## config.mk

```make
export PLATFORM = ihp-sg13g2
export DESIGN_NAME = uart_rx_parity
export DESIGN_NICKNAME = d
export VERILOG_FILES = /design/src/rtl/uart_rx_parity.sv
export SDC_FILE = /design/constraint.sdc
export NUM_CORES = 1
export LEC_CHECK = 0
export CORE_UTILIZATION = 60
export DETAILED_ROUTE_END_ITERATION = 6
export DONT_BUFFER_PORTS = 1
export GPL_TIMING_DRIVEN = 0
export HOLD_SLACK_MARGIN = 0.05
export PLACE_DENSITY = 0.79
export RECOVER_POWER = 100
export SLEW_MARGIN = 20
export SYNTH_ARGS = -nofsm -noshare
export SYNTH_HDL_FRONTEND = slang
export SYNTH_SLANG_ARGS = --single-unit
```

## constraint.sdc

```tcl
create_clock -name UCLK -period 3.3 [get_ports UCLK]
set_clock_uncertainty 0.1 [all_clocks]
set_input_delay 0 -clock UCLK [delete_from_list [all_inputs] [get_ports UCLK]]
set_output_delay 0 -clock UCLK [all_outputs]
set_load 0.02 [all_outputs]
```

## src/rtl/uart_rx_parity.sv

```systemverilog
// -----------------------------------------------------------------------------
// uart_rx_parity
//   Serial receive front end of the UART. The asynchronous rx line is brought
//   into the UCLK domain through two flops, oversampled with the shared baud
//   tick s_tick, and decoded into frames:
//     start bit (false starts rejected at mid-bit), DATA_WIDTH data bits LSB
//     first, an optional parity bit, and STOP_BITS stop bits.
//   Each completed frame is presented to the RX FIFO write side as a one-cycle
//   rx_done_tick together with rx_dout, parity_err and frame_err, which all
//   hold until the next completed frame.
//
// Ports
//   UCLK         in   system clock, all logic on posedge
//   reset        in   synchronous, active-low reset
//   s_tick       in   one-UCLK pulse, OVERSAMPLE per bit period
//   rx           in   asynchronous serial input, idles high
//   rx_dout      out  last received data word
//   rx_done_tick out  one-cycle strobe per completed frame (RX FIFO write)
//   parity_err   out  parity mismatch on the last frame
//   frame_err    out  a stop bit was sampled low on the last frame
//   rx_busy      out  receiver is not in IDLE
// -----------------------------------------------------------------------------
module uart_rx_parity #(
    parameter int DATA_WIDTH = 8,
    parameter int OVERSAMPLE = 16,
    parameter int PARITY_EN  = 1,
    parameter int PARITY_ODD = 0,
    parameter int STOP_BITS  = 1
) (
    input  logic                  UCLK,
    input  logic                  reset,
    input  logic                  s_tick,
    input  logic                  rx,
    output logic [DATA_WIDTH-1:0] rx_dout,
    output logic                  rx_done_tick,
    output logic                  parity_err,
    output logic                  frame_err,
    output logic                  rx_busy
);

    localparam int SW = $clog2(OVERSAMPLE);
    localparam int NW = (DATA_WIDTH > 1) ? $clog2(DATA_WIDTH) : 1;

    localparam logic [SW-1:0] S_MID     = SW'(OVERSAMPLE / 2 - 1);
    localparam logic [SW-1:0] S_LAST    = SW'(OVERSAMPLE - 1);
    localparam logic [NW-1:0] N_LAST    = NW'(DATA_WIDTH - 1);
    localparam logic          STOP_LAST = 1'(STOP_BITS - 1);
    localparam logic          PAR_EN    = (PARITY_EN != 0);
    localparam logic          PAR_ODD   = (PARITY_ODD != 0);

    typedef enum logic [2:0] {
        S_IDLE,
        S_START,
        S_DATA,
        S_PARITY,
        S_STOP,
        S_BREAK
    } state_e;

    // Two-flop synchroniser; only rx_s_q is used by the decoder.
    logic rx_meta_q, rx_s_q;

    state_e                state_q, state_d;
    logic [SW-1:0]         s_q, s_d;
    logic [NW-1:0]         n_q, n_d;
    logic [DATA_WIDTH-1:0] shreg_q, shreg_d;
    logic                  par_q, par_d;
    logic                  stop_cnt_q, stop_cnt_d;
    logic                  stop_err_q, stop_err_d;
    logic [DATA_WIDTH-1:0] dout_q, dout_d;
    logic                  done_q, done_d;
    logic                  perr_q, perr_d;
    logic                  ferr_q, ferr_d;
    logic                  stop_flag;

    always_comb begin
        // NOTE: every signal written here gets a default first, so no path
        // leaves one unassigned and no latch is inferred.
        state_d    = state_q;
        s_d        = s_q;
        n_d        = n_q;
        shreg_d    = shreg_q;
        par_d      = par_q;
        stop_cnt_d = stop_cnt_q;
        stop_err_d = stop_err_q;
        dout_d     = dout_q;
        done_d     = 1'b0;
        perr_d     = perr_q;
        ferr_d     = ferr_q;
        stop_flag  = stop_err_q | ~rx_s_q;

        unique case (state_q)
            S_IDLE: begin
                // Line check runs every cycle, independent of s_tick.
                if (!rx_s_q) begin
                    state_d = S_START;
                    s_d     = '0;
                end
            end
            S_START: begin
                if (s_tick) begin
                    if (s_q == S_MID) begin
                        // Mid start bit: a line already back high was a glitch.
                        if (!rx_s_q) begin
                            state_d    = S_DATA;
                            s_d        = '0;
                            n_d        = '0;
                            stop_cnt_d = 1'b0;
                            stop_err_d = 1'b0;
                        end else begin
                            state_d = S_IDLE;
                        end
                    end else begin
                        s_d = s_q + 1'b1;
                    end
                end
            end
            S_DATA: begin
                if (s_tick) begin
                    if (s_q == S_LAST) begin
                        shreg_d = {rx_s_q, shreg_q[DATA_WIDTH-1:1]};
                        s_d     = '0;
                        if (n_q == N_LAST) begin
                            state_d = PAR_EN ? S_PARITY : S_STOP;
                        end else begin
                            n_d = n_q + 1'b1;
                        end
                    end else begin
                        s_d = s_q + 1'b1;
                    end
                end
            end
            S_PARITY: begin
                if (s_tick) begin
                    if (s_q == S_LAST) begin
                        par_d   = rx_s_q;
                        s_d     = '0;
                        state_d = S_STOP;
                    end else begin
                        s_d = s_q + 1'b1;
                    end
                end
            end
            S_STOP: begin
                if (s_tick) begin
                    if (s_q == S_LAST) begin
                        s_d = '0;
                        if (stop_cnt_q == STOP_LAST) begin
                            // Done edge: all four outputs update together.
                            dout_d  = shreg_q;
                            done_d  = 1'b1;
                            perr_d  = PAR_EN & (^shreg_q ^ par_q ^ PAR_ODD);
                            ferr_d  = stop_flag;
                            // A low stop bit may be a break; wait for idle.
                            state_d = stop_flag ? S_BREAK : S_IDLE;
                        end else begin
                            stop_cnt_d = stop_cnt_q + 1'b1;
                            stop_err_d = stop_flag;
                        end
                    end else begin
                        s_d = s_q + 1'b1;
                    end
                end
            end
            S_BREAK: begin
                if (rx_s_q) state_d = S_IDLE;
            end
            default: state_d = S_IDLE;
        endcase
    end

    always_ff @(posedge UCLK) begin
        // NOTE: state registers use non-blocking assignments so every flop
        // samples values from before this edge, independent of statement order.
        if (!reset) begin
            rx_meta_q  <= 1'b1;
            rx_s_q     <= 1'b1;
            state_q    <= S_IDLE;
            s_q        <= '0;
            n_q        <= '0;
            shreg_q    <= '0;
            par_q      <= 1'b0;
            stop_cnt_q <= 1'b0;
            stop_err_q <= 1'b0;
            dout_q     <= '0;
            done_q     <= 1'b0;
            perr_q     <= 1'b0;
            ferr_q     <= 1'b0;
        end else begin
            rx_meta_q  <= rx;
            rx_s_q     <= rx_meta_q;
            state_q    <= state_d;
            s_q        <= s_d;
            n_q        <= n_d;
            shreg_q    <= shreg_d;
            par_q      <= par_d;
            stop_cnt_q <= stop_cnt_d;
            stop_err_q <= stop_err_d;
            dout_q     <= dout_d;
            done_q     <= done_d;
            perr_q     <= perr_d;
            ferr_q     <= ferr_d;
        end
    end

    assign rx_dout      = dout_q;
    assign rx_done_tick = done_q;
    assign parity_err   = perr_q;
    assign frame_err    = ferr_q;
    assign rx_busy      = (state_q != S_IDLE);

endmodule

```

==> impl_metrics.json, run 1 <==
{
  "viasPerCell": 5.62,
  "cts_tree": "done",
  "rows": 19,
  "synth_top_area_cell": "dfrbpq_1",
  "maxCapViolCount": 0,
  "drtIter0Drc": 91,
  "wl_metal4_um": 107,
  "synth_top_flop_cell": "dfrbpq_1",
  "power.density_mw_per_mm2": 226,
  "synth_comb_area_leader": "simple AND/OR/NAND/NOR gates",
  "postCtsHoldBufs": 3,
  "critPathLaunchType": "flip-flop",
  "status": "completed",
  "crit_buf_inv": 4,
  "synth-simple-area-share": 0.279,
  "cts_buffers": 9,
  "criticalPathCategory": "reg2reg",
  "postCtsResizedCells": 0,
  "synth.most_common_cell": "nand2_1",
  "postCtsSetupRepairBufs": 0,
  "worst-slew-pin-transition_ns": 0.343,
  "antenna-diode-count": 0,
  "synth.distinct_cells": 32,
  "drc": 0,
  "hold_path_class": "in2reg",
  "ys_warn_count": 1,
  "fin_setup_tns_ns": 0,
  "ys_top_cells_by_count": "nand2_1, dfrbpq_1, a21oi_1, nand2b_1, nor2_1",
  "path_cells": "dlygate4sd2_1 > buf_1 > nor2b_1 > nand2b_1 > nor2_1 > dlygate4sd3_1 > buf_1 > nand3b_1 > o21ai_1",
  "h-tree-depth": 3,
  "post-route-period-util": 0.692,
  "die_area_mm2": 0.0123,
  "routed_wl_um": 5730,
  "max_freq_mhz": 438,
  "slowest_delay_ns": 0.48,
  "syn_inst": 222,
  "initial_core_util": 0.635,
  "synth_top_area_share": 0.470,
  "ir_drop_uv": 1500,
  "synth_area_per_cell_um2": 15.5,
  "synth_compound_area_frac": 0.135,
  "grt_max_degree": 9,
  "clockRootBuffer": "buf_4",
  "path_max_fanout": 8,
  "regArea_mm2": 0.00162,
  "metal2_length_um": 3050,
  "vias": 1613,
  "clockBufferDepth": 2,
  "n_fill_cell": 266,
  "synth_xor_area_frac": 0.0338,
  "dr.pass1.iters": 4,
  "period_needed_ns": 2.28,
  "io_buffers": 0,
  "track_usage": 0.0700,
  "crit_slowest_cell": "dlygate4sd3_1",
  "grt_pass1_vias": 1600,
  "wl_metal3_um": 2580,
  "synth-seq-area-share": 0.470,
  "synthMuxAreaShare": 0.0158,
  "area_growth_pct": 14.8,
  "multi_input_area_mm2": 0.00157,
  "drive_gt1_frac": 0.0523,
  "ys_top_cells_by_area": "dfrbpq_1, a21oi_1, nand2_1, nand2b_1, xnor2_1",
  "regToRegSetupSlack_ns": 1.02,
  "synth_area_mm2": 0.00344,
  "final_max_slew_viol_count": 0,
  "drv_fanout": 0,
  "globalplace.congestion": 0.444,
  "grt_overflow_total": 0,
  "final_nets": 286,
  "dieWidth_um": 111,
  "grt_pass1_wl_um": 9430,
  "critPathCaptureType": "flip-flop",
  "ant_nets": 0,
  "ys_ff_latch": 33,
  "maxSlewHeadroom": 0.863,
  "cp_data_required_time_ns": 3.29,
  "clkLatencyLatePin_ns": 0.22,
  "antenna_found_initial": 0,
  "p_total_mw": 0.894,
  "coreArea_mm2": 0.00541,
  "routedWlPerCell_um": 20.0,
  "io_pins": 16,
  "die_h_um": 111,
  "clk_pin_slew_worst_paths_ns": 0.04,
  "p_leak_nw": 107,
  "arrival_ns": 2.27,
  "dp.final_hpwl_um": 4300,
  "cts.sinks": 33,
  "setup_violations": 0,
  "rsz0062_at_grt": "false",
  "hold_viol_final": 0,
  "tapCellCount": 0,
  "crit_path_frequent_cell": "buf_1",
  "critPathTopFamily": "buffers and inverters"
}
worst paths after layout:
kind / startpoint / end / depth (start not counted)
max reg2reg: state_q[1]$_SDFFE_PN0P_ / n_q[0]$_SDFFE_PN0P_ / 9
min: rx / rx_meta_q$_SDFF_PN1_ / 2
max: state_q[1]$_SDFFE_PN0P_ / n_q[0]$_SDFFE_PN0P_ / 9
min reg2reg: rx_meta_q$_SDFF_PN1_ / rx_s_q$_SDFF_PN1_ / 1
state kept, by name (all words and copies together) (netlist names):
signal	cells
parity_err	1
stop_err_q	1
state_q	3
n_q	3
rx_done_tick	1
frame_err	1
rx_s_q	1
s_q	4
rx_dout	8
shreg_q	8
rx_meta_q	1
par_q	1
stage by stage:
| stage | area (um2) | hold slack, ns | util | worst slack, ns | std cells |
|---|---|---|---|---|---|
| 2_1_floorplan | 3670 | -0.00325 | - | 2.14 | 254 |
| 3_3_place_gp | 3670 | 0.00160 | 0.678 | 2.02 | 254 |
| 3_5_place_dp | 3770 | -0.00198 | 0.697 | 1.71 | 268 |
| 4_1_cts | 3990 | 0.132 | 0.737 | 1.68 | 287 |
| 5_1_grt | 3950 | 0.135 | 0.729 | 0.782 | 287 |
| 6_report | 3950 | 0.147 | 0.729 | 1.02 | 287 |
layout by cell type (no fill, tap or decap), drive strengths merged:
cell          n
and2          9
a221oi        1
a22oi         2
nand2        36
dlygate4sd2   1
nand3         9
nor3          7
a21oi        31
nand2b       14
tiehi        33
buf          34
xnor2         7
xor2          1
nor2         13
a21o          5
nor2b         6
mux2          3
nand3b        3
or2           3
dlygate4sd3   4
and4          2
inv          14
and3          1
dfrbpq       33
nand4         6
o21ai         9
final cells by class:
type | count | share of cell area
clock inverter | 7 | 0.00966
multi-input combinational | 168 | 0.399
clock buffer | 9 | 0.0331
tie | 33 | 0.0607
timing repair buffer | 17 | 0.0382
buffer | 13 | 0.0400
sequential | 33 | 0.410
inverter | 7 | 0.00966
where the power goes:
part           total (mW)  switching [mW]  internal, mW
clock               0.207           0.100         0.106
sequential          0.564         0.00924         0.554
combinational       0.123          0.0735        0.0498
total               0.894           0.183         0.710
logic make-up after synthesis:
kind of cell	count (synthesis)
and+or+nand+nor	109
AOI/OAI and AO/OA	48
DFF	33
buffers and inverters	20
xor gates and xnor gates	8
muxes	3
other	1
metal layers:
metal,global-route usage,vias to the layer above,share of wire
Metal1,-,863,-
Metal5,0,-,0
Metal2,0.179,712,0.53
Metal3,0.109,38,0.45
Metal4,0,0,0.019
No activity file was read; power rests on OpenSTA's default activity.
==> run 2, diff against run 1 <==
--- a/config.mk
+++ b/config.mk
@@ -5,12 +5,12 @@
 export SDC_FILE = /design/constraint.sdc
 export NUM_CORES = 1
 export LEC_CHECK = 0
-export CORE_UTILIZATION = 60
+export CORE_UTILIZATION = 56
 export DETAILED_ROUTE_END_ITERATION = 6
 export DONT_BUFFER_PORTS = 1
 export GPL_TIMING_DRIVEN = 0
 export HOLD_SLACK_MARGIN = 0.05
-export PLACE_DENSITY = 0.79
+export PLACE_DENSITY = 0.77
 export RECOVER_POWER = 100
 export SLEW_MARGIN = 20
 export SYNTH_ARGS = -nofsm -noshare
==> constraint.sdc (replaced) <==
create_clock -name UCLK -period 2.05 [get_ports UCLK]
set_clock_uncertainty 0.1 [all_clocks]
set_input_delay 0 -clock UCLK [delete_from_list [all_inputs] [get_ports UCLK]]
set_output_delay 0 -clock UCLK [all_outputs]
set_load 0.02 [all_outputs]
==> run 2 against run 1 <==
  * Non-clock buffer count unchanged
  * Highest routed layer is now Metal5
  * Clock power increased by 59%
  * Clock-buffer cell count unchanged
  * Utilization down 5.7 points
  * Combinational power rose by 64%
  * First-iteration DRC count shrank 32%
  * Largest cell class unchanged
  * Largest power group unchanged
  * Sequential cell count unchanged
  * Worst hold slack better by 0.0031 ns
  * Sequential share of layout area barely moved
==> impl_metrics.json, run 2 (synthesis results as in run 1) <==
{
  "critPathLaunchType": "flip-flop",
  "viasPerCell": 5.70,
  "grt_max_degree": 9,
  "grt_pass1_vias": 1598,
  "final_max_slew_viol_count": 0,
  "layout_commonest_cell": "nand2_1",
  "drv_fanout": 0,
  "cts.sinks": 33,
  "antenna_found_initial": 0,
  "final_nets": 286,
  "final_cell_mix": "nand2_1, dfrbpq_1, tiehi",
  "n_fill_cell": 306,
  "rows": 20,
  "reg2regPathDepth": 9,
  "rsz0062_at_grt": "false",
  "ant_nets": 0,
  "routedWlPerCell_um": 19.8,
  "hold_path_class": "in2reg",
  "worst-slew-pin-transition_ns": 0.334,
  "p_leak_nw": 135,
  "drtIter0Drc": 62,
  "drc": 0,
  "tapCellCount": 0,
  "p_total_mw": 1.44,
  "criticalPathCategory": "reg2reg",
  "initial_core_util": 0.585,
  "cts_buffers": 9,
  "cp_data_required_time_ns": 2.04,
  "h-tree-depth": 3,
  "maxCapViolCount": 0,
  "dr.pass1.iters": 4,
  "grt_overflow_total": 0,
  "period_needed_ns": 1.74,
  "clkLatencyLatePin_ns": 0.22,
  "die_h_um": 113,
  "postCtsHoldBufs": 3,
  "path_max_fanout": 8,
  "io_pins": 16,
  "multi_input_area_mm2": 0.00159,
  "drive_gt1_frac": 0.0627,
  "fin_util": 0.672,
  "postCtsResizedCells": 0,
  "max_freq_mhz": 576,
  "post-route-period-util": 0.848,
  "hold_viol_final": 0,
  "die_area_mm2": 0.0128,
  "clockBufferDepth": 2,
  "fin_setup_tns_ns": 0,
  "postCtsSetupRepairBufs": 0,
  "cts_tree": "done",
  "antenna-diode-count": 0,
  "power.density_mw_per_mm2": 365,
  "dp.final_hpwl_um": 4240,
  "arrival_ns": 1.73,
  "critPathCaptureType": "flip-flop",
  "grt_pass1_wl_um": 9330,
  "track_usage": 0.0671,
  "vias": 1636,
  "maxSlewHeadroom": 0.867,
  "setup_violations": 0,
  "routed_wl_um": 5670,
  "globalplace.congestion": 0.448,
  "ir_drop_uv": 2550,
  "regArea_mm2": 0.00162,
  "coreArea_mm2": 0.00588,
  "dieWidth_um": 113,
  "clk_pin_slew_worst_paths_ns": 0.05,
  "area_growth_pct": 14.9,
  "io_buffers": 0,
  "clockRootBuffer": "buf_4",
  "status": "completed",
  "hold_depth": 2
}
-- run 2: changes by cell type in the layout (fill, tap and decap cells not counted) --
cell           change
buf_1              +1
dlygate4sd3_1      -1
nand2b_1           -1
nand2b_2           +1
nor2_1             -1
nor2_2             +1
nor2b_1            -1
nor2b_2            +1
-- run 2: final timing paths --
| check | start | endpoint | slack (ns) |
|---|---|---|---|
| max | state_q[1]$_SDFFE_PN0P_ | n_q[0]$_SDFFE_PN0P_ | 0.31 |
| min | rx | rx_meta_q$_SDFF_PN1_ | 0.15 |
| max reg2reg | state_q[1]$_SDFFE_PN0P_ | n_q[0]$_SDFFE_PN0P_ | 0.31 |
| min reg2reg | rx_meta_q$_SDFF_PN1_ | rx_s_q$_SDFF_PN1_ | 0.17 |
-- run 2: area by class of cell --
cell class / count / area share
Multi-Input combinational cell: 168 / 0.402
Timing Repair Buffer: 17 / 0.0381
Tie cell: 33 / 0.0606
Clock buffer: 9 / 0.0331
Inverter: 7 / 0.00965
Buffer: 13 / 0.0377
Sequential cell: 33 / 0.409
Clock inverter: 7 / 0.00965
-- run 2: worst max-delay path: stages (launching register included) --
cell           delay [ns]
dfrbpq_1             0.18
dlygate4sd2_1        0.19
buf_1                0.16
nor2b_2              0.20
nand2b_2             0.13
nor2_2               0.17
buf_1                0.14
buf_1                0.17
nand3b_1             0.11
o21ai_1              0.05
-- run 2: metal layers --
| layer | wire, um | GRT usage | up-vias |
|---|---|---|---|
| Metal5 | 30 | 0 | - |
| Metal1 | - | - | 878 |
| Metal2 | 2770 | 0.171 | 707 |
| Metal4 | 215 | 0 | 3 |
| Metal3 | 2660 | 0.105 | 48 |
-- run 2: metrics by stage --
| stage | area [um2] | std cells | setup slack (ns) | hold WS [ns] |
|---|---|---|---|---|
| 2_1_floorplan | 3670 | 254 | 0.891 | -0.00325 |
| 3_3_place_gp | 3670 | 254 | 0.766 | 0.00137 |
| 6_report | 3950 | 287 | 0.312 | 0.150 |
| 4_1_cts | 3990 | 287 | 0.418 | 0.140 |
| 3_5_place_dp | 3770 | 268 | 0.454 | -0.000304 |
| 5_1_grt | 3950 | 287 | 0.138 | 0.146 |
-- run 2: report_power, final --
| part | total, mW | internal, mW | switching, mW |
|---|---|---|---|
| combinational | 0.202 | 0.0829 | 0.119 |
| clock | 0.330 | 0.171 | 0.160 |
| sequential | 0.909 | 0.892 | 0.0161 |
| total | 1.44 | 1.15 | 0.295 |
